<file path="config.mk">
export PLATFORM = ihp-sg13g2
export DESIGN_NAME = equiv_sequencer
export DESIGN_NICKNAME = d
export VERILOG_FILES = /design/src/rtl/equiv_sequencer.sv
export SDC_FILE = /design/constraint.sdc
export NUM_CORES = 1
export LEC_CHECK = 0
export BUFFER_PORTS_ARGS = -buffer_cell sg13g2_buf_2
export CAP_MARGIN = 10
export CORE_ASPECT_RATIO = 1.25
export CORE_MARGIN = 30
export CORE_UTILIZATION = 45
export CTS_CLUSTER_DIAMETER = 100
export DETAILED_ROUTE_END_ITERATION = 12
export HOLD_SLACK_MARGIN = 0.1
export PLACE_DENSITY_LB_ADDON = 0.2
export SLEW_MARGIN = 10
export SYNTH_ARGS = -nofsm -noshare
export SYNTH_HDL_FRONTEND = slang
export SYNTH_SLANG_ARGS = --single-unit
</file>
<file path="constraint.sdc">
create_clock -name clk -period 1.1 [get_ports clk]
set_input_delay 0.275 -clock clk [delete_from_list [all_inputs] [get_ports clk]]
set_output_delay 0.275 -clock clk [all_outputs]
set_load 0.01 [all_outputs]
</file>
<file path="src/rtl/equiv_sequencer.sv">
// Equivalence-run sequencer: drives LFSR stimulus to two units, waits a settle time,
// compares their outputs and records the mismatch count and first failing vector.
module equiv_sequencer #(
    parameter int          IN_W        = 4,
    parameter int          OUT_W       = 2,
    parameter int          NUM_VECTORS = 20,
    parameter int          SETTLE      = 1,
    parameter logic [15:0] SEED        = 16'hACE1
) (
    input  logic                               clk,
    input  logic                               rst_n,
    input  logic                               start,
    input  logic                               abort,
    output logic [IN_W-1:0]                    vec_out,
    input  logic [OUT_W-1:0]                   out_s,
    input  logic [OUT_W-1:0]                   out_b,
    output logic                               busy,
    output logic                               done,
    output logic                               pass,
    output logic [$clog2(NUM_VECTORS+1)-1:0]   mismatch_count,
    output logic                               first_fail_valid,
    output logic [IN_W-1:0]                    first_fail_vec
);

    localparam int          MW       = $clog2(NUM_VECTORS + 1);
    localparam int          IW       = (NUM_VECTORS > 1) ? $clog2(NUM_VECTORS) : 1;
    localparam int          SW       = (SETTLE > 1) ? $clog2(SETTLE) : 1;
    localparam logic [15:0] SEED_EFF = (SEED == 16'h0000) ? 16'hACE1 : SEED;

    typedef enum logic [2:0] {
        S_IDLE,
        S_APPLY,
        S_WAIT,
        S_COMPARE,
        S_DONE
    } state_t;

    state_t          state, state_nxt;
    logic [15:0]     lfsr;
    logic [IW-1:0]   vec_idx;
    logic [SW-1:0]   settle_cnt;
    logic            last_vec;
    logic            settle_end;
    logic            mismatch;

    function automatic logic [15:0] lfsr_step(input logic [15:0] v);
        return {v[14:0], v[15] ^ v[13] ^ v[12] ^ v[10]};
    endfunction

    assign last_vec   = (vec_idx == IW'(NUM_VECTORS - 1));
    assign settle_end = (settle_cnt == SW'(SETTLE - 1));
    assign mismatch   = (out_s != out_b);

    always_ff @(posedge clk or negedge rst_n) begin
        if (!rst_n) state <= S_IDLE;
        else        state <= state_nxt;
    end

    always_comb begin
        state_nxt = state;
        case (state)
            S_IDLE:    if (start) state_nxt = S_APPLY;
            S_APPLY: begin
                if (abort)           state_nxt = S_IDLE;
                else if (SETTLE > 0) state_nxt = S_WAIT;
                else                 state_nxt = S_COMPARE;
            end
            S_WAIT: begin
                if (abort)           state_nxt = S_IDLE;
                else if (settle_end) state_nxt = S_COMPARE;
            end
            S_COMPARE: begin
                if (abort)         state_nxt = S_IDLE;
                else if (last_vec) state_nxt = S_DONE;
                else               state_nxt = S_APPLY;
            end
            S_DONE:    state_nxt = S_IDLE;
            default:   state_nxt = S_IDLE;
        endcase
    end

    always_comb begin
        busy = (state == S_APPLY) || (state == S_WAIT) || (state == S_COMPARE);
        done = (state == S_DONE);
    end

    // vec_out is loaded on the edge that enters APPLY; the LFSR steps on that same edge,
    // so vector 0 is the seed itself and vector k is the k-th successor state.
    always_ff @(posedge clk or negedge rst_n) begin
        if (!rst_n) begin
            lfsr             <= SEED_EFF;
            vec_out          <= '0;
            vec_idx          <= '0;
            settle_cnt       <= '0;
            mismatch_count   <= '0;
            first_fail_valid <= 1'b0;
            first_fail_vec   <= '0;
            pass             <= 1'b0;
        end else begin
            case (state)
                S_IDLE: begin
                    if (start) begin
                        lfsr             <= lfsr_step(SEED_EFF);
                        vec_out          <= SEED_EFF[IN_W-1:0];
                        vec_idx          <= '0;
                        settle_cnt       <= '0;
                        mismatch_count   <= '0;
                        first_fail_valid <= 1'b0;
                        first_fail_vec   <= '0;
                        pass             <= 1'b0;
                    end
                end
                S_APPLY: settle_cnt <= '0;
                S_WAIT: begin
                    if (!abort) settle_cnt <= settle_cnt + 1'b1;
                end
                S_COMPARE: begin
                    if (!abort) begin
                        if (mismatch) begin
                            mismatch_count <= mismatch_count + MW'(1);
                            if (!first_fail_valid) begin
                                first_fail_valid <= 1'b1;
                                first_fail_vec   <= vec_out;
                            end
                        end
                        vec_idx <= vec_idx + 1'b1;
                        if (!last_vec) begin
                            vec_out <= lfsr[IN_W-1:0];
                            lfsr    <= lfsr_step(lfsr);
                        end
                    end
                end
                S_DONE: pass <= (mismatch_count == '0);
                default: ;
            endcase
        end
    end

endmodule

</file>
<file path="ihp-sg13g2_excerpts/config.mk">
# Some lines of ihp-sg13g2/config.mk
# A value set with ?= is a default, which the design's own settings replace.
export DONT_USE_CELLS += \
sg13g2_lgcp_1 \
sg13g2_sighold \
sg13g2_slgcp_1 \
sg13g2_dfrbp_2
export CORE_MARGIN ?= 17.5
export PLACE_DENSITY ?= 0.65
export MIN_ROUTING_LAYER    ?= Metal2
export MAX_ROUTING_LAYER    ?= Metal5
</file>
<file path="ihp-sg13g2_excerpts/tech.lef">
# Some lines of ihp-sg13g2/lef/sg13g2_tech.lef
LAYER Metal1
  TYPE ROUTING ;
  DIRECTION HORIZONTAL ;
  PITCH 0.42 ;
  WIDTH 0.16 ;
END Metal1
LAYER Metal2
  TYPE ROUTING ;
  DIRECTION VERTICAL ;
  PITCH 0.48 ;
  WIDTH 0.20 ;
END Metal2
LAYER Metal3
  TYPE ROUTING ;
  DIRECTION HORIZONTAL ;
  PITCH 0.42 ;
  WIDTH 0.20 ;
END Metal3
LAYER Metal4
  TYPE ROUTING ;
  DIRECTION VERTICAL ;
  PITCH 0.48 ;
  WIDTH 0.20 ;
END Metal4
LAYER Metal5
  TYPE ROUTING ;
  DIRECTION HORIZONTAL ;
  PITCH 0.42 ;
  WIDTH 0.20 ;
END Metal5
# Some lines of ihp-sg13g2/lef/sg13g2_stdcell.lef
SITE CoreSite
  CLASS CORE ;
  SIZE 0.48 BY 3.78 ;
END CoreSite
</file>
<file path="ihp-sg13g2_excerpts/setRC.tcl">
# Some lines of ihp-sg13g2/setRC.tcl
# kohm/um and pF/um, for estimates until the routed wires are extracted.
set_layer_rc -layer Metal2 -resistance 2.53519E-03 -capacitance 1.69121E-04
set_layer_rc -layer Metal3 -resistance 1.54329E-03 -capacitance 1.82832E-04
set_layer_rc -layer Metal4 -resistance 6.31424E-04 -capacitance 1.66454E-04
set_layer_rc -layer Metal5 -resistance 6.84051E-04 -capacitance 8.57431E-05
set_wire_rc -signal -resistance 2.07259E-03 -capacitance 1.73072E-04
set_wire_rc -clock -resistance 2.48603E-03 -capacitance 1.44812E-04
</file>
<file path="ihp-sg13g2_excerpts/cells.lib">
/* Parts of the Liberty data used for synthesis and timing (excerpt, values as in the source). It
   holds, for a selection of cell families, the type with the most total area after synthesis (run
   1). Some cells of the worst setup path after synthesis (run 1) are included. Some of that path's
   arcs have their delay table, with only the index points near the path's slews and loads. Of an
   arc's conditions, only those that set its delay on the path are kept. Further tables are
   examples, with their first few index points only. Everything else is left out. */
/* ihp-sg13g2/lib/sg13g2_stdcell_typ_1p20V_25C.lib */
library (sg13g2_stdcell_typ_1p20V_25C) {
  delay_model : table_lookup;
  capacitive_load_unit (1,pf);
  leakage_power_unit : "1pW";
  time_unit : "1ns";
  voltage_unit : "1V";
  nom_temperature : 25;
  nom_voltage : 1.2;
  operating_conditions (sg13g2_stdcell_typ_1p20V_25C) {
    process : 1;
    temperature : 25;
    voltage : 1.2;
  }
  power_lut_template (POWER_7x7ds1) {
    variable_1 : input_transition_time;
    variable_2 : total_output_net_capacitance;
  }
  lu_table_template (TIMING_DELAY_7x7ds1) {
    variable_1 : input_net_transition;
    variable_2 : total_output_net_capacitance;
  }
  power_lut_template (passive_POWER_7x1ds1) {
    variable_1 : input_transition_time;
  }
  cell (sg13g2_a221oi_1) {
    area : 14.5152;
    pin (Y) {
      direction : "output";
      function : "!((A1*A2)+(B1*B2)+C1)";
      max_capacitance : 0.3;
      timing () {
        related_pin : "B2";
        timing_sense : negative_unate;
        timing_type : combinational;
        when : "(A1 * !A2 * B1 * !C1)";
        cell_rise (TIMING_DELAY_7x7ds1) {
          index_1 ("0.0186, 0.0966");
          index_2 ("0.001, 0.0234");
          values ( \
            "0.107336, 0.3069", \
            "0.136267, 0.33759" \
          );
        }
      }
    }
    pin (A1) {
      direction : "input";
      capacitance : 0.00296655;
      rise_capacitance : 0.00294125;
      fall_capacitance : 0.00299185;
    }
    pin (A2) {
      direction : "input";
      capacitance : 0.00300247;
      rise_capacitance : 0.00305076;
      fall_capacitance : 0.00295419;
    }
    pin (B1) {
      direction : "input";
      capacitance : 0.00292453;
      rise_capacitance : 0.00291621;
      fall_capacitance : 0.00293285;
    }
    pin (B2) {
      direction : "input";
      capacitance : 0.00302059;
      rise_capacitance : 0.00308525;
      fall_capacitance : 0.00295594;
    }
    pin (C1) {
      direction : "input";
      capacitance : 0.0028559;
      rise_capacitance : 0.00293337;
      fall_capacitance : 0.00277843;
    }
  }
  cell (sg13g2_a22oi_1) {
    area : 10.8486;
    cell_leakage_power : 138.865;
    pin (Y) {
      direction : "output";
      function : "!((A1*A2)+(B1*B2))";
      max_capacitance : 0.3;
    }
    pin (A1) {
      direction : "input";
      capacitance : 0.00310361;
      rise_capacitance : 0.00308057;
      fall_capacitance : 0.00312665;
    }
    pin (A2) {
      direction : "input";
      capacitance : 0.00309569;
      rise_capacitance : 0.00314706;
      fall_capacitance : 0.00304433;
    }
    pin (B1) {
      direction : "input";
      capacitance : 0.00303787;
      rise_capacitance : 0.00317505;
      fall_capacitance : 0.0029007;
    }
    pin (B2) {
      direction : "input";
      capacitance : 0.00301539;
      rise_capacitance : 0.00307879;
      fall_capacitance : 0.002952;
    }
  }
  cell (sg13g2_dfrbpq_1) {
    area : 48.9888;
    cell_leakage_power : 510.516;
    pin (Q) {
      direction : "output";
      function : "IQ";
      max_capacitance : 0.3;
    }
    pin (CLK) {
      direction : "input";
      capacitance : 0.00276968;
      rise_capacitance : 0.00296935;
      fall_capacitance : 0.00253673;
      internal_power () {
        rise_power (passive_POWER_7x1ds1) {
          index_1 ("0.0186, 0.0966, 0.174");
          values ( \
            "0.0110468, 0.0106605, 0.0106869" \
          );
        }
      }
    }
    pin (D) {
      direction : "input";
      capacitance : 0.00141962;
      rise_capacitance : 0.00140953;
      fall_capacitance : 0.00142972;
    }
    pin (RESET_B) {
      direction : "input";
      capacitance : 0.00508666;
      rise_capacitance : 0.00509659;
      fall_capacitance : 0.00507838;
    }
    ff (IQ,IQN) {
      clear : "RESET_B'";
      clocked_on : "CLK";
      next_state : "D";
    }
  }
  cell (sg13g2_inv_1) {
    area : 5.4432;
    cell_leakage_power : 63.0032;
    pin (Y) {
      direction : "output";
      function : "!(A)";
      max_capacitance : 0.3;
    }
    pin (A) {
      direction : "input";
      capacitance : 0.00286745;
      rise_capacitance : 0.0029192;
      fall_capacitance : 0.00281571;
    }
  }
  cell (sg13g2_nand3_1) {
    area : 9.072;
    cell_leakage_power : 87.1848;
    pin (Y) {
      direction : "output";
      function : "!(A*B*C)";
      max_capacitance : 0.3;
    }
    pin (A) {
      direction : "input";
      capacitance : 0.00287977;
      rise_capacitance : 0.00291574;
      fall_capacitance : 0.0028438;
    }
    pin (B) {
      direction : "input";
      capacitance : 0.00300949;
      rise_capacitance : 0.00311491;
      fall_capacitance : 0.00290407;
    }
    pin (C) {
      direction : "input";
      capacitance : 0.00297917;
      rise_capacitance : 0.00310025;
      fall_capacitance : 0.00285809;
    }
  }
  cell (sg13g2_o21ai_1) {
    area : 9.072;
    cell_leakage_power : 126.64;
    pin (Y) {
      direction : "output";
      function : "!((A1+A2)*B1)";
      max_capacitance : 0.3;
      timing () {
        related_pin : "A1";
        timing_sense : negative_unate;
        timing_type : combinational;
        cell_fall (TIMING_DELAY_7x7ds1) {
          index_1 ("0.174, 0.3294");
          index_2 ("0.001, 0.0234");
          values ( \
            "0.089886, 0.206298", \
            "0.11147, 0.254549" \
          );
        }
      }
      timing () {
        related_pin : "A2";
        timing_sense : negative_unate;
        timing_type : combinational;
        cell_fall (TIMING_DELAY_7x7ds1) {
          index_1 ("0.174, 0.3294");
          index_2 ("0.001, 0.0234");
          values ( \
            "0.0752713, 0.197652", \
            "0.0903018, 0.244209" \
          );
        }
      }
      internal_power () {
        related_pin : "B1";
        rise_power (POWER_7x7ds1) {
          index_1 ("0.0186, 0.0966");
          index_2 ("0.001, 0.0234, 0.039");
          values ( \
            "0.00172614, 0.00224959, 0.00224182", \
            "0.00156982, 0.00200902, 0.00204874" \
          );
        }
      }
    }
    pin (A1) {
      direction : "input";
      capacitance : 0.00337155;
      rise_capacitance : 0.00346418;
      fall_capacitance : 0.00327892;
    }
    pin (A2) {
      direction : "input";
      capacitance : 0.0033406;
      rise_capacitance : 0.00352754;
      fall_capacitance : 0.00315366;
    }
    pin (B1) {
      direction : "input";
      capacitance : 0.00320963;
      rise_capacitance : 0.00329962;
      fall_capacitance : 0.00311964;
    }
  }
  cell (sg13g2_xor2_1) {
    area : 14.5152;
    pin (X) {
      direction : "output";
      function : "(A^B)";
      max_capacitance : 0.3;
      timing () {
        related_pin : "A";
        timing_sense : positive_unate;
        timing_type : combinational;
        when : "!B";
        cell_rise (TIMING_DELAY_7x7ds1) {
          index_1 ("0.0186, 0.0966");
          index_2 ("0.001, 0.0234");
          values ( \
            "0.0718354, 0.20564", \
            "0.108702, 0.241829" \
          );
        }
      }
    }
    pin (A) {
      direction : "input";
      capacitance : 0.00574527;
      rise_capacitance : 0.00581365;
      fall_capacitance : 0.00567688;
    }
    pin (B) {
      direction : "input";
      capacitance : 0.00513561;
      rise_capacitance : 0.00521677;
      fall_capacitance : 0.00505445;
    }
  }
}
</file>
Cells and area after synthesis (run 1), for the excerpt's cell types
{"cell": "dfrbpq_1", "count": 36, "total_area_um2": 1763.6}
{"cell": "o21ai_1", "count": 31, "total_area_um2": 281.2}
{"cell": "inv_1", "count": 29, "total_area_um2": 157.9}
{"cell": "a22oi_1", "count": 12, "total_area_um2": 130.2}
{"cell": "nand3_1", "count": 11, "total_area_um2": 99.8}
{"cell": "a221oi_1", "count": 4, "total_area_um2": 58.1}
{"cell": "xor2_1", "count": 3, "total_area_um2": 43.5}
{"cell": "types not in the excerpt (23)", "count": 85, "total_area_um2": 892.7}
{"cell": "total", "count": 211, "total_area_um2": 3426.9}

Slew, load and delay along the worst setup path after synthesis (run 1)
Ideal clock, no wire load.
{"block": "synth_launch", "path_kind": "in2reg", "port_arrival_ns": 0.2750}
{"cell": "xor2_1", "arc": "A to X", "edges": "rise to rise", "input_slew_ns": 0.0000, "output_load_pF": 0.0194, "cell_delay_ns": 0.1733}
{"cell": "o21ai_1", "arc": "A1 to Y", "edges": "rise to fall", "input_slew_ns": 0.1866, "output_load_pF": 0.0030, "cell_delay_ns": 0.1020}
{"cell": "a221oi_1", "arc": "B2 to Y", "edges": "fall to rise", "input_slew_ns": 0.0570, "output_load_pF": 0.0141, "cell_delay_ns": 0.2389}
{"cell": "o21ai_1", "arc": "A2 to Y", "edges": "rise to fall", "input_slew_ns": 0.2434, "output_load_pF": 0.0014, "cell_delay_ns": 0.0846}
{"block": "synth_path_end", "t_arrival_ns": 0.8738, "t_required_ns": 0.9722, "setup_slack_ns": 0.0985}

==> results.txt, run 1 <==
The worst setup path category is reg2out. The cell sitting at the root of the clock tree is a buf_4. The height of the chip came out at approximately 160 um. Across all layers, the routed design uses 1621 vias. The power per cell area is 976 nW/um2.

The most area-hungry cell type in the Yosys netlist is dfrbpq_1. The initial core utilization is a little under half. The top-area cell type share of the netlist area came out at approximately 51%. The upper clock frequency limit came out at ~0.95 GHz. Clock tree synthesis inserted a total of 9 buffers. The total number of nets in the final design came out at 278. The post-layout minimum cycle time came out at roughly 1.1 ns.

For this run, the total global-route usage over all layers was measured as a little under 4%. OpenSTA, run right after detailed placement, puts the worst setup slack at -0.0497 ns. The tree built by TritonCTS fans out to 36 sinks. The number of top-level design ports came out at 25. The number of max-fanout violations in the final report is 0. The element type at the critical path start is a register. Setup repair after global routing could not meet its margin everywhere. In this run, the number of DRC markers left after iteration 0 of detailed routing was 92. The detailed placement HPWL is between 4000 and 5000 um. The number of warnings issued by yosys is 1.

The headroom to the max-slew limit is slightly above 90%. Among the stages of the critical path, the cell type that occurs most often is buf_2. The total of flip-flops plus latches after synthesis is 36. The area growth from synthesis to layout is 16.5%.

The number of detailed-route iterations in the first pass is 4. The netlist uses 30 different library cells. The number of rows in the core area is 25. The count of placed standard cells including taps is roughly 250.

The reg-to-reg setup timing slack came out at approximately 0.060 ns. The number of port buffers is 24. In this run the worst setup path terminates at done.

The proportion of layout cells with a drive suffix above 1 came out at around a fifth. The final clock period utilization by the worst path came out at a little over nine tenths. The H-tree depth is 3. The delay of the slowest cell on the worst path came out at between 0.2 and 0.25 ns. The setup clock skew after layout is around 0.0036 ns. The final non-filler cell total came out at about 270. The number of tap cells added at floorplan is 0.

The max-slew violation total from the final report came out at 0. The type of element capturing the critical path is an output pin. The full die area came out at about 22000 um2.

At the pin with the least slew margin, the transition time is between 0.2 and 0.25 ns. In this run the cell area of the synthesized design comes to between 3000 and 4000 um2. Along the worst path, the maximum fanout reaches 5. The worst-skew pair later-pin latency came out at 0.22 ns. After detailed routing, the average wire length per cell comes to around 23 um. The remaining design rule violation count is 0.

Sorting the synthesized cells by area gives the leading types as dfrbpq_1, o21ai_1, inv_1. In the synthesized netlist the dominant register cell turns out to be dfrbpq_1. The number of global-route vias before repair is between 1500 and 2000. The ratio of routed vias to standard cells is 5.96. Entering global routing, the biggest net connects 9 pins. The count of final hold-check violations is 0.

The number of cells on the worst reg-to-reg path is 7. The area inside the core boundary came out at about 7300 um2. In this run the worst hold path is classified as reg2reg. The first global-routing pass estimated between 9000 and 10000 um of wire.

TritonCTS built the clock tree. Clock-pin slew was measured on the worst setup and hold paths at 0.04 ns. The data required time of the worst path is about 0.8 ns. Max-cap violations in this run came to 0. The final wirelength came out at about 6200 um. The number of routed nets with antenna violations is 0.

The clock passes through at most 2 buffers. Traced cell by cell, the critical path runs through nor2_2 -> buf_2 -> and2_1 -> buf_2. Summed over all layers, the global routing overflow is 0. The setup-violating endpoint count in the final report is 0. The most critical setup path has its startpoint at state[1]$_DFFE_PN0P_. The leakage power came out at between 200 and 250 nW.

The peak supply drop came out at 8760 uV. Data on the critical path arrives at its endpoint at ~0.8 ns. The endpoint identified for the worst register-to-register timing path is first_fail_vec[2]$_DFFE_PN0P_. The chip width came out at 138 um.

The post-synthesis average cell area is between 15 and 20 um2. The number of filler instances in the final layout came out at roughly 420. The master of the slowest instance on the critical path is dfrbpq_2. The routability-driven placement congestion ratio came out at a little under 0.5. The number of antenna violations at the first check in global routing was 0.

The antenna cell count came out at 0. The number of hold buffers added after CTS was 0. The worst register-to-register path begins at state[1]$_DFFE_PN0P_. The flow ran to the end, and the final reports show no timing, DRC or antenna violations. The post-layout worst setup margin is between 0.04 and 0.05 ns. The post-synthesis net count came out at 219. After technology mapping, the gate count stands at around 210.

The register area share after synthesis came out at 51.5%. The aggregate negative setup slack is 0 ns.
==> what timing repair did <==
item,in CTS,in global routing
setup buffers,2,4
pin swaps,1,2
endpoints found under the setup margin,10,13
resized for setup,6,5
==> layout by cell type, fill, tap and decap left out <==
| cell type | synthesis | routed |
|---|---|---|
| nand3b_1 | 2 | 2 |
| nand4_1 | 5 | 5 |
| nor4_1 | 2 | 2 |
| or2_1 | 2 | 2 |
| xnor2_1 | 5 | 5 |
| dfrbpq_1 | 36 | 34 |
| nor2b_2 | 0 | 1 |
| mux2_1 | 3 | 3 |
| o21ai_1 | 31 | 31 |
| dfrbpq_2 | 0 | 2 |
| nor2_2 | 2 | 2 |
| or3_2 | 0 | 1 |
| or3_1 | 2 | 1 |
| buf_8 | 0 | 3 |
| a21oi_1 | 6 | 6 |
| or4_1 | 1 | 1 |
| buf_4 | 3 | 11 |
| a22oi_1 | 12 | 12 |
| nand2_1 | 10 | 10 |
| nor4_2 | 1 | 1 |
| xor2_1 | 3 | 3 |
| buf_2 | 3 | 31 |
| nand3_1 | 11 | 11 |
| a221oi_1 | 4 | 4 |
| nor2_1 | 8 | 8 |
| and2_1 | 6 | 6 |
| buf_1 | 7 | 26 |
| nor3_1 | 7 | 7 |
| a21o_1 | 1 | 1 |
| nor2b_1 | 5 | 4 |
| inv_1 | 29 | 33 |
| nand2b_1 | 2 | 2 |
| nor3_2 | 1 | 1 |
==> kinds of logic after synthesis <==
kind of cell           Yosys count  synth area share [%]
multiplexers                     3                  1.59
buffers and inverters           43                  9.48
flip-flops                      36                  51.5
AO/OA/AOI/OAI                   54                  15.7
XOR/XNOR                         8                  3.39
AND/OR/NAND/NOR                 67                  18.4
==> per-stage QoR <==
| step | hold slack (ns) | cell area [um2] | total power [mW] | util (%) |
|---|---|---|---|---|
| 2_1_floorplan | 0.256 | 3430 | 2.95 | - |
| 3_3_place_gp | 0.264 | 3740 | 3.22 | 50.9 |
| 3_5_place_dp | 0.267 | 3740 | 3.24 | 50.9 |
| 4_1_cts | 0.268 | 3940 | 3.89 | 53.6 |
| 5_1_grt | 0.280 | 3990 | 4.09 | 54.3 |
| 6_report | 0.278 | 3990 | 3.90 | 54.3 |
==> routing by layer <==
layer	GRT usage (%)	vias to the layer above	wire (um)
Metal1	-	873	-
Metal2	9.83	715	3270
Metal3	6.39	33	2760
Metal4	0	0	135
Metal5	0	-	0
==> worst min-delay path by stage <==
stage,start,slack [ns],cells past startpoint,to
floorplan,lfsr[7]$_DFFE_PN1P_,0.26,1,lfsr[8]$_DFFE_PN0P_
global placement,lfsr[0]$_DFFE_PN1P_,0.26,1,vec_out[0]$_DFFE_PN0P_
detailed placement,lfsr[0]$_DFFE_PN1P_,0.27,1,vec_out[0]$_DFFE_PN0P_
CTS,abort,0.27,3,state[1]$_DFFE_PN0P_
global route,rst_n,0.28,1,first_fail_valid$_DFFE_PN0P_
finish,lfsr[0]$_DFFE_PN1P_,0.28,1,vec_out[0]$_DFFE_PN0P_
==> state kept, by name (all words and copies together) (netlist names) <==
register,flops
settle_cnt,1
mismatch_count,5
vec_out,3
state,3
first_fail_vec,4
lfsr,13
first_fail_valid,1
vec_idx,5
pass,1
==> critical path, delay by kind of cell (launching register included) <==
kind	cells	cell delay [ns]
buf+inv	2	0.18
flops	1	0.21
simple gates	2	0.17
==> area by class of cell <==
type / instances / area [um2] / area share [%]
Sequential cell: 36 / 1770 / 44.3
Multi-Input combinational cell: 132 / 1340 / 33.7
Timing Repair Buffer: 62 / 570 / 14.3
Inverter: 29 / 158 / 3.95
Clock buffer: 9 / 131 / 3.27
Clock inverter: 4 / 21.8 / 0.545
==> cells in the mapped netlist (all sizes together), types with 4 or more instances <==
library cell,n
nor2,10
a21oi,6
nand4,5
nand3,11
dfrbpq,36
buf,14
inv,29
nand2,10
nor3,8
a221oi,4
a22oi,12
o21ai,31
and2,6
nor2b,5
xnor2,5
==> report_power, final <==
group,internal [mW],switching [mW]
clock network,0.310,0.311
logic,0.456,0.513
registers,2.15,0.151
No activity file was read; power rests on OpenSTA's default activity.
==> run 2: changes to the inputs <==
- CORE_UTILIZATION: 45 -> 34
- GPL_TIMING_DRIVEN: unset -> 0
- clock period: 1.1 -> 0.9 ns (I/O delays scaled with it)
==> run 2 against run 1 <==
Effect of this change: the flow now finishes with violations (setup timing); total power grew 37%; register-to-register slack lost 0.25 ns; non-clock buffer count grew 26; flip-flop and latch count is the same; via count grew 8.5%; cell area grew 17%; critical path depth grew 1; sequential power grew 23%; first-iteration DRC count grew 11%; cell count grew 11%; clock skew grew 0.0010 ns; highest routed layer unchanged.
==> results.txt, run 2 (synthesis gave the netlist of run 1 again) <==
Detailed placement ended at an HPWL of around 5100 um. The worst-skew pair later-pin latency is 0.23 ns. Setup repair after global routing could not meet its margin everywhere. The number of filler instances in the final layout came out at approximately 600.

The max-slew violation total from the final report was 0. The design draws approximately 5.3 mW. The finished layout holds about 300 standard cells, fillers aside. Measured on the finished design, the core utilization comes to 47.6%.

At the end of routability-driven placement, the weighted congestion stood at 0.501. The core region is between 9000 and 10000 um2. Timing would allow up to 0.910 GHz. The smallest hold slack came out at 0.284 ns.

The initial utilization of the core area, before any placement, comes to between 30% and 40%. The die covers ~26000 um2. The multi-input combinational cells in the finished layout cover a total of about 1400 um2. The worst-case IR drop observed on VDD is about 11000 uV. The total number of nets in the final design came out at around 300. Of the cells placed in the final design, the portion with a size suffix greater than 1 is 30.6%.

The final layout contains routed wiring with a total length of around 7500 um. For this run, global-route usage on Metal2 was measured as 10.2%. After global routing the overflow that remains totals 0. Entering global routing, the biggest net connects 9 pins. The actual slew at the worst max-slew pin came out at between 0.3 and 0.4 ns. The ratio of routed vias to standard cells is about 6. The setup-violating endpoint count in the final report is 36. The data required time of the worst path is 0.67 ns. The H-tree depth came out at 3. Leaving out fill and tap cells, the most frequent cell in the layout is buf_1. The die is around 150 um wide. The layer flagged by global routing as most heavily used is Metal2. The worst setup path category is reg2out. The footprint of the flip-flops and latches is approximately 1800 um2. The number of top-level design ports came out at 25. The total routing usage reported by global routing came out at slightly above 4%.

In this run the worst hold path is classified as reg2reg. The number of detailed-route iterations in the first pass is 4. The number of max-fanout violations in the final report is 0.

The number of port buffers came out at 24. Of all nets on the critical path, the largest fanout is 4. The number of clock sinks is 36. Across all setup checks in the final design, the least slack found is -0.199 ns.

STA puts the critical path data arrival time at just under 0.9 ns. The clock tree from TritonCTS is done. The final clock period utilization by the worst path came out at 122%.

The element type at the critical path start is a register. After detailed routing, the number of remaining DRC violations is 0. For this floorplan the total number of well-tap instances is 0.

The largest register by flop count is lfsr. From synthesis to final layout, the design area changed by 35.8%. The routed design could run at a clock period as short as roughly 1.1 ns. Dividing the detail-routed wire length by the instance count gives ~25 um.

The setup clock skew after layout is around 0.0046 ns. The repair_antennas step left the layout with diodes totalling 0. The number of rows in the core area came out at 29.

The number of routed nets with antenna violations is 0. Dividing total power by cell area gives a power density of roughly 1100 nW/um2. Measured against its own limit, the worst slew margin works out to 87.7%. The final reports fail on setup timing. The number of max-cap violations is 0. The number of buffers on the longest clock path came out at 2.

The largest registers in the layout are lfsr x13, mismatch_count x5, vec_idx x5. The library cells used most frequently in the layout, excluding fill and tap cells, are buf_1, inv_1, buf_2, o21ai_1, dfrbpq_1. The count of final hold-check violations is 0. The height of the chip is between 150 and 200 um. The number of flip-flops under the largest register name came out at 13.

The number of global-route vias before repair is 1765. In the global route stage, Metal3 resource usage came out at 6.34%. The global-route wire length before repair is 11300 um. Counting the buffers created by CTS gives 9. The tree is rooted in a buf_4. The detailed router finished its first iteration with around 100 violations. The worst setup path is captured at an output pin. The count of placed standard cells including taps is 250.

The Metal4 demand-to-capacity share in global routing came out at 0%. The number of antenna violations at the first check in global routing was 0. Across all layers, the routed design uses between 1500 and 2000 vias.

After clock tree synthesis, the clock-pin slew on the worst setup and hold paths is 0.04 ns. The leakage power came out at about 350 nW. Summed over all failing endpoints, the final setup total negative slack is -4.77 ns.

The flow ran to the end, but the final reports show violations.
run 2: cell count changes in the layout (fill, tap and decap cells not counted), moves of 6 or more:
cell,delta
nand2_1,-6
buf_8,+12
buf_1,+9
dfrbpq_1,-7
dfrbpq_2,+7
nand2_2,+6
run 2: path summary, 6_finish.rpt:
check                                          to  slack [ns]                  from  depth (start not counted)
max reg2reg                   lfsr[8]$_DFFE_PN0P_       -0.19  state[2]$_DFFE_PN0P_                          8
max in group asynchronous  vec_out[1]$_DFFE_PN0P_        0.08                 rst_n                          4
min in group asynchronous    lfsr[13]$_DFFE_PN1P_        0.50                 rst_n                          3
min                          lfsr[15]$_DFFE_PN1P_        0.28  lfsr[14]$_DFFE_PN0P_                          1
min reg2reg                  lfsr[15]$_DFFE_PN1P_        0.28  lfsr[14]$_DFFE_PN0P_                          1
max                                          done       -0.20  state[2]$_DFFE_PN0P_                          5
run 2: metal layers:
metal | part of all wire, % | vias to the layer above | wire length (um)
Metal2 | 55 | 800 | 4090
Metal3 | 44 | 28 | 3300
Metal5 | 0 | - | 0
Metal4 | 1.5 | 0 | 112
Metal1 | - | 930 | -
run 2: worst max-delay path: stages, from the launching register on:
cell and delay [ns]:
dfrbpq_2 0.21, buf_8 0.08, buf_16 0.07, buf_1 0.08, and2_1 0.11, buf_2 0.09
run 2: cell type report:
| cell class | count | share of cell area, % |
|---|---|---|
| clock buffers | 12 | 3.27 |
| multi-input cells | 132 | 30.3 |
| flip-flops and latches | 36 | 38.2 |
| repair buffers | 75 | 19.9 |
| clock inverters | 4 | 0.468 |
| plain buffers | 13 | 4.41 |
| inverters | 29 | 3.39 |
run 2: repair_timing:
action / in CTS / in global routing
resized for setup: 48 / 27
pin swaps: 18 / 17
endpoints found under the setup margin: 40 / 46
setup buffers: 55 / 14
hold buffers: 0 / 0
run 2: stage by stage:
step / area [um2] / worst slack, ns
global route: 4650 / -0.259
detailed placement: 3790 / -0.554
CTS: 4460 / -0.208
finish: 4650 / -0.199
global placement: 3680 / -0.332
floorplan: 3460 / -0.0589
run 2: power breakdown:
group	switching (mW)	internal [mW]
combinational	0.771	0.911
clock	0.390	0.417
sequential	0.192	2.64
total	1.35	3.97
==> run 3: changes to the inputs <==
- clock period: 0.9 -> 1.1 ns (I/O delays scaled with it)
==> run 3 against run 2 <==
Effect of this change: the run still ends with setup timing unresolved; critical endpoint unchanged; cell area down 7.8%; clock power shrank 23%; non-clock buffer count is 9 lower.
==> results.txt, run 3 (synthesis gave the netlist of run 1 again) <==
The run finished, with violations left. The checks that failed: setup timing. For the pin with the worst max-slew slack, the measured transition is 0.273 ns. The worst setup path endpoint is done. The largest net degree at the start of global routing came out at 9.

The average routed wire per standard cell came out at roughly 25 um. After layout, the design draws a total of 4.06 mW. The worst-skew pair later-pin latency came out at approximately 0.23 ns.

The headroom to the max-slew limit came out at 89.1%. The routability-driven placement congestion ratio came out at 0.481. The number of global-route vias before repair is between 1500 and 2000.

The element type at the critical path start is a register. The initial core utilization is a little over a third. Leaving out fill and tap cells, the most frequent cell in the layout is buf_1. Setup repair after global routing could not meet its margin everywhere. The peak supply drop is about 4200 uV.

In the finished design, the share of the clock period the worst path needs comes to 102%. The end of the worst register-to-register path is lfsr[12]$_DFFE_PN0P_. The largest individual stage delay along the critical path comes from the cell dfrbpq_2.

In the layout the commonest cells are buf_1, inv_1, dfrbpq_1, o21ai_1, buf_2. The clock-pin slew reported for the worst setup and hold paths after clock tree synthesis is around 0.04 ns. By startpoint and endpoint, the worst setup path is classified as reg2out. The number of clock sinks is 36. The global-route wire length before repair is around 11000 um. The number of buffers inserted by hold repair at cts came out at 0.

The number of buffers on the longest clock path came out at 2. The global route total overflow is 0. The sum of buffers and inverters on the critical path came out at 2. For this block, wires on Metal2 add up to just under 4000 um.

TritonCTS built the clock tree. The reg-to-reg setup timing slack came out at roughly 0.020 ns. The largest register by flop count is lfsr.

The detailed router's first-iteration violation count is 86. In the final layout, the registers with the most flip-flops are lfsr x13, mismatch_count x5, vec_idx x5. The number of flip-flops under the largest register name came out at 13. The final wirelength came out at approximately 7300 um. After legalization and detailed placement, the total HPWL measured 5080 um.

STA classifies the critical path endpoint as an output pin. The H-tree depth came out at 3. Setup total negative slack on the finished layout was measured at -0.0343 ns. Detailed routing placed a total of around 280 um of wire on Metal4. The setup-violating endpoint count in the final report is 2.

The number of detailed-route iterations in the first pass came out at 4. The worst register-to-register path begins at state[1]$_DFFE_PN0P_. The total number of nets in the final design came out at around 300.

The total stage count of the critical path came out at 4. The Metal3 layer wire length in the routed design is 3110 um. The largest fanout of any net on the critical path is 7. For the worst setup path, the data required time is approximately 0.82 ns. Timing analysis after detailed placement gives a worst setup slack of -0.412 ns. Once placement finished, the instance area stood at between 3000 and 4000 um2.

The count of final hold-check violations was 0. The proportion of layout cells with a drive suffix above 1 is between 20% and 30%. The number of rows in the core area came out at 29. The number of max-cap violations came out at 0. The max-slew violation total from the final report was 0. The post-layout worst setup margin is -0.0174 ns. Global routing used 3.93% of the available tracks across all layers. Using the TritonRoute via totals, the vias-per-cell ratio works out to just over 6. The design received a total of 0 well taps at floorplan. The number of top-level design ports came out at 25. Walking the worst path, the cells encountered are nor2_2 -> buf_2 -> and2_1 -> buf_2. The setup clock skew after layout came out at between 0.004 and 0.005 ns. The number of port buffers came out at 24.

The most repeated library cell on the critical path is buf_2. The delay of the slowest cell on the worst path is around 0.21 ns. The leakage power came out at 366 nW.

The start point of the critical path is state[1]$_DFFE_PN0P_. The height of the chip is ~170 um. The family with the most delay on the worst path is flip-flops. The final design area excluding fillers came out at between 4000 and 5000 um2. After detailed routing, the number of remaining DRC violations is 0.

The area inside the core boundary came out at between 9000 and 10000 um2. Counting the buffers created by CTS gives 9. The number of max-fanout violations in the final report is 0. The number of antenna violations at the first check in global routing is 0. The antenna cell count is 0. The die is ~150 um wide. In this run the worst hold path is classified as reg2reg. The smallest hold slack is ~0.28 ns. The upper clock frequency limit came out at 0.895 GHz.

The number of cells on the worst reg-to-reg path is 7. The layout overhead on the synthesized area came out at 25.3%. The detailed router placed between 1500 and 2000 vias in this run. The power per cell area is between 900 and 1000 nW/um2. The root buffer selected by CTS is buf_4. The number of routed nets with antenna violations came out at 0. The full die area came out at between 20000 and 30000 um2. The post-layout minimum cycle time is 1.12 ns.

The critical path data arrival time came out at between 0.8 and 0.9 ns.
-- run 3: cell types whose count changed in the layout (fill, tap and decap cells not counted), moves of 3 or more --
cell	change
nand2_2	-4
buf_2	-3
dfrbpq_2	-6
buf_8	-9
nor3_2	-3
buf_1	+3
dfrbpq_1	+6
nand2_1	+4
nor3_1	+3
-- run 3: through the flow --
step / instances / util (%)
finish: 289 / 43.9
global route: 289 / 43.9
CTS: 280 / 42.9
detailed placement: 250 / 38.4
global placement: 235 / 37.2
floorplan: 211 / -
-- run 3: cell type report --
| class | instances | area [um2] |
|---|---|---|
| clock inverter | 4 | 21.8 |
| sequential | 36 | 1770 |
| multi-input combinational | 132 | 1350 |
| timing repair buffer | 66 | 662 |
| clock buffer | 9 | 131 |
| fill | 611 | 5490 |
| inverter | 29 | 158 |
| buffer | 13 | 198 |
-- run 3: power by group --
part / switching (mW) / total [mW] / internal, mW
clock: 0.310 / 0.620 / 0.310
combinational: 0.586 / 1.14 / 0.557
sequential: 0.142 / 2.30 / 2.15
-- run 3: worst min-delay path by stage --
stage	startpoint	endpoint	slack, ns	cells past startpoint
finish	lfsr[9]$_DFFE_PN0P_	lfsr[10]$_DFFE_PN1P_	0.28	1
global route	lfsr[9]$_DFFE_PN0P_	lfsr[10]$_DFFE_PN1P_	0.29	1
CTS	lfsr[9]$_DFFE_PN0P_	lfsr[10]$_DFFE_PN1P_	0.28	1
detailed placement	lfsr[14]$_DFFE_PN0P_	lfsr[15]$_DFFE_PN1P_	0.27	1
global placement	lfsr[0]$_DFFE_PN1P_	vec_out[0]$_DFFE_PN0P_	0.26	1
floorplan	lfsr[7]$_DFFE_PN1P_	lfsr[8]$_DFFE_PN0P_	0.26	1
-- run 3: routing by layer --
layer,share of wire (%),track usage [%],vias up
Metal5,0,0,-
Metal4,3.9,0,0
Metal3,43,5.88,45
Metal2,53,10.4,800
Metal1,-,-,908
-- run 3: worst register-to-register path, stage delays in order, from the launching register on --
cell and delay, ns:
dfrbpq_2 0.22, nor2b_2 0.13, a22oi_1 0.07, buf_4 0.10
buf_4 0.10, or3_1 0.17, buf_8 0.09, a22oi_1 0.08
-- run 3: repair_timing --
item,4_1_cts,5_1_grt
gates resized for setup,26,11
endpoints found under the setup margin,32,30
endpoints found under the hold margin,0,0
setup buffers,18,11
pin swaps,5,16
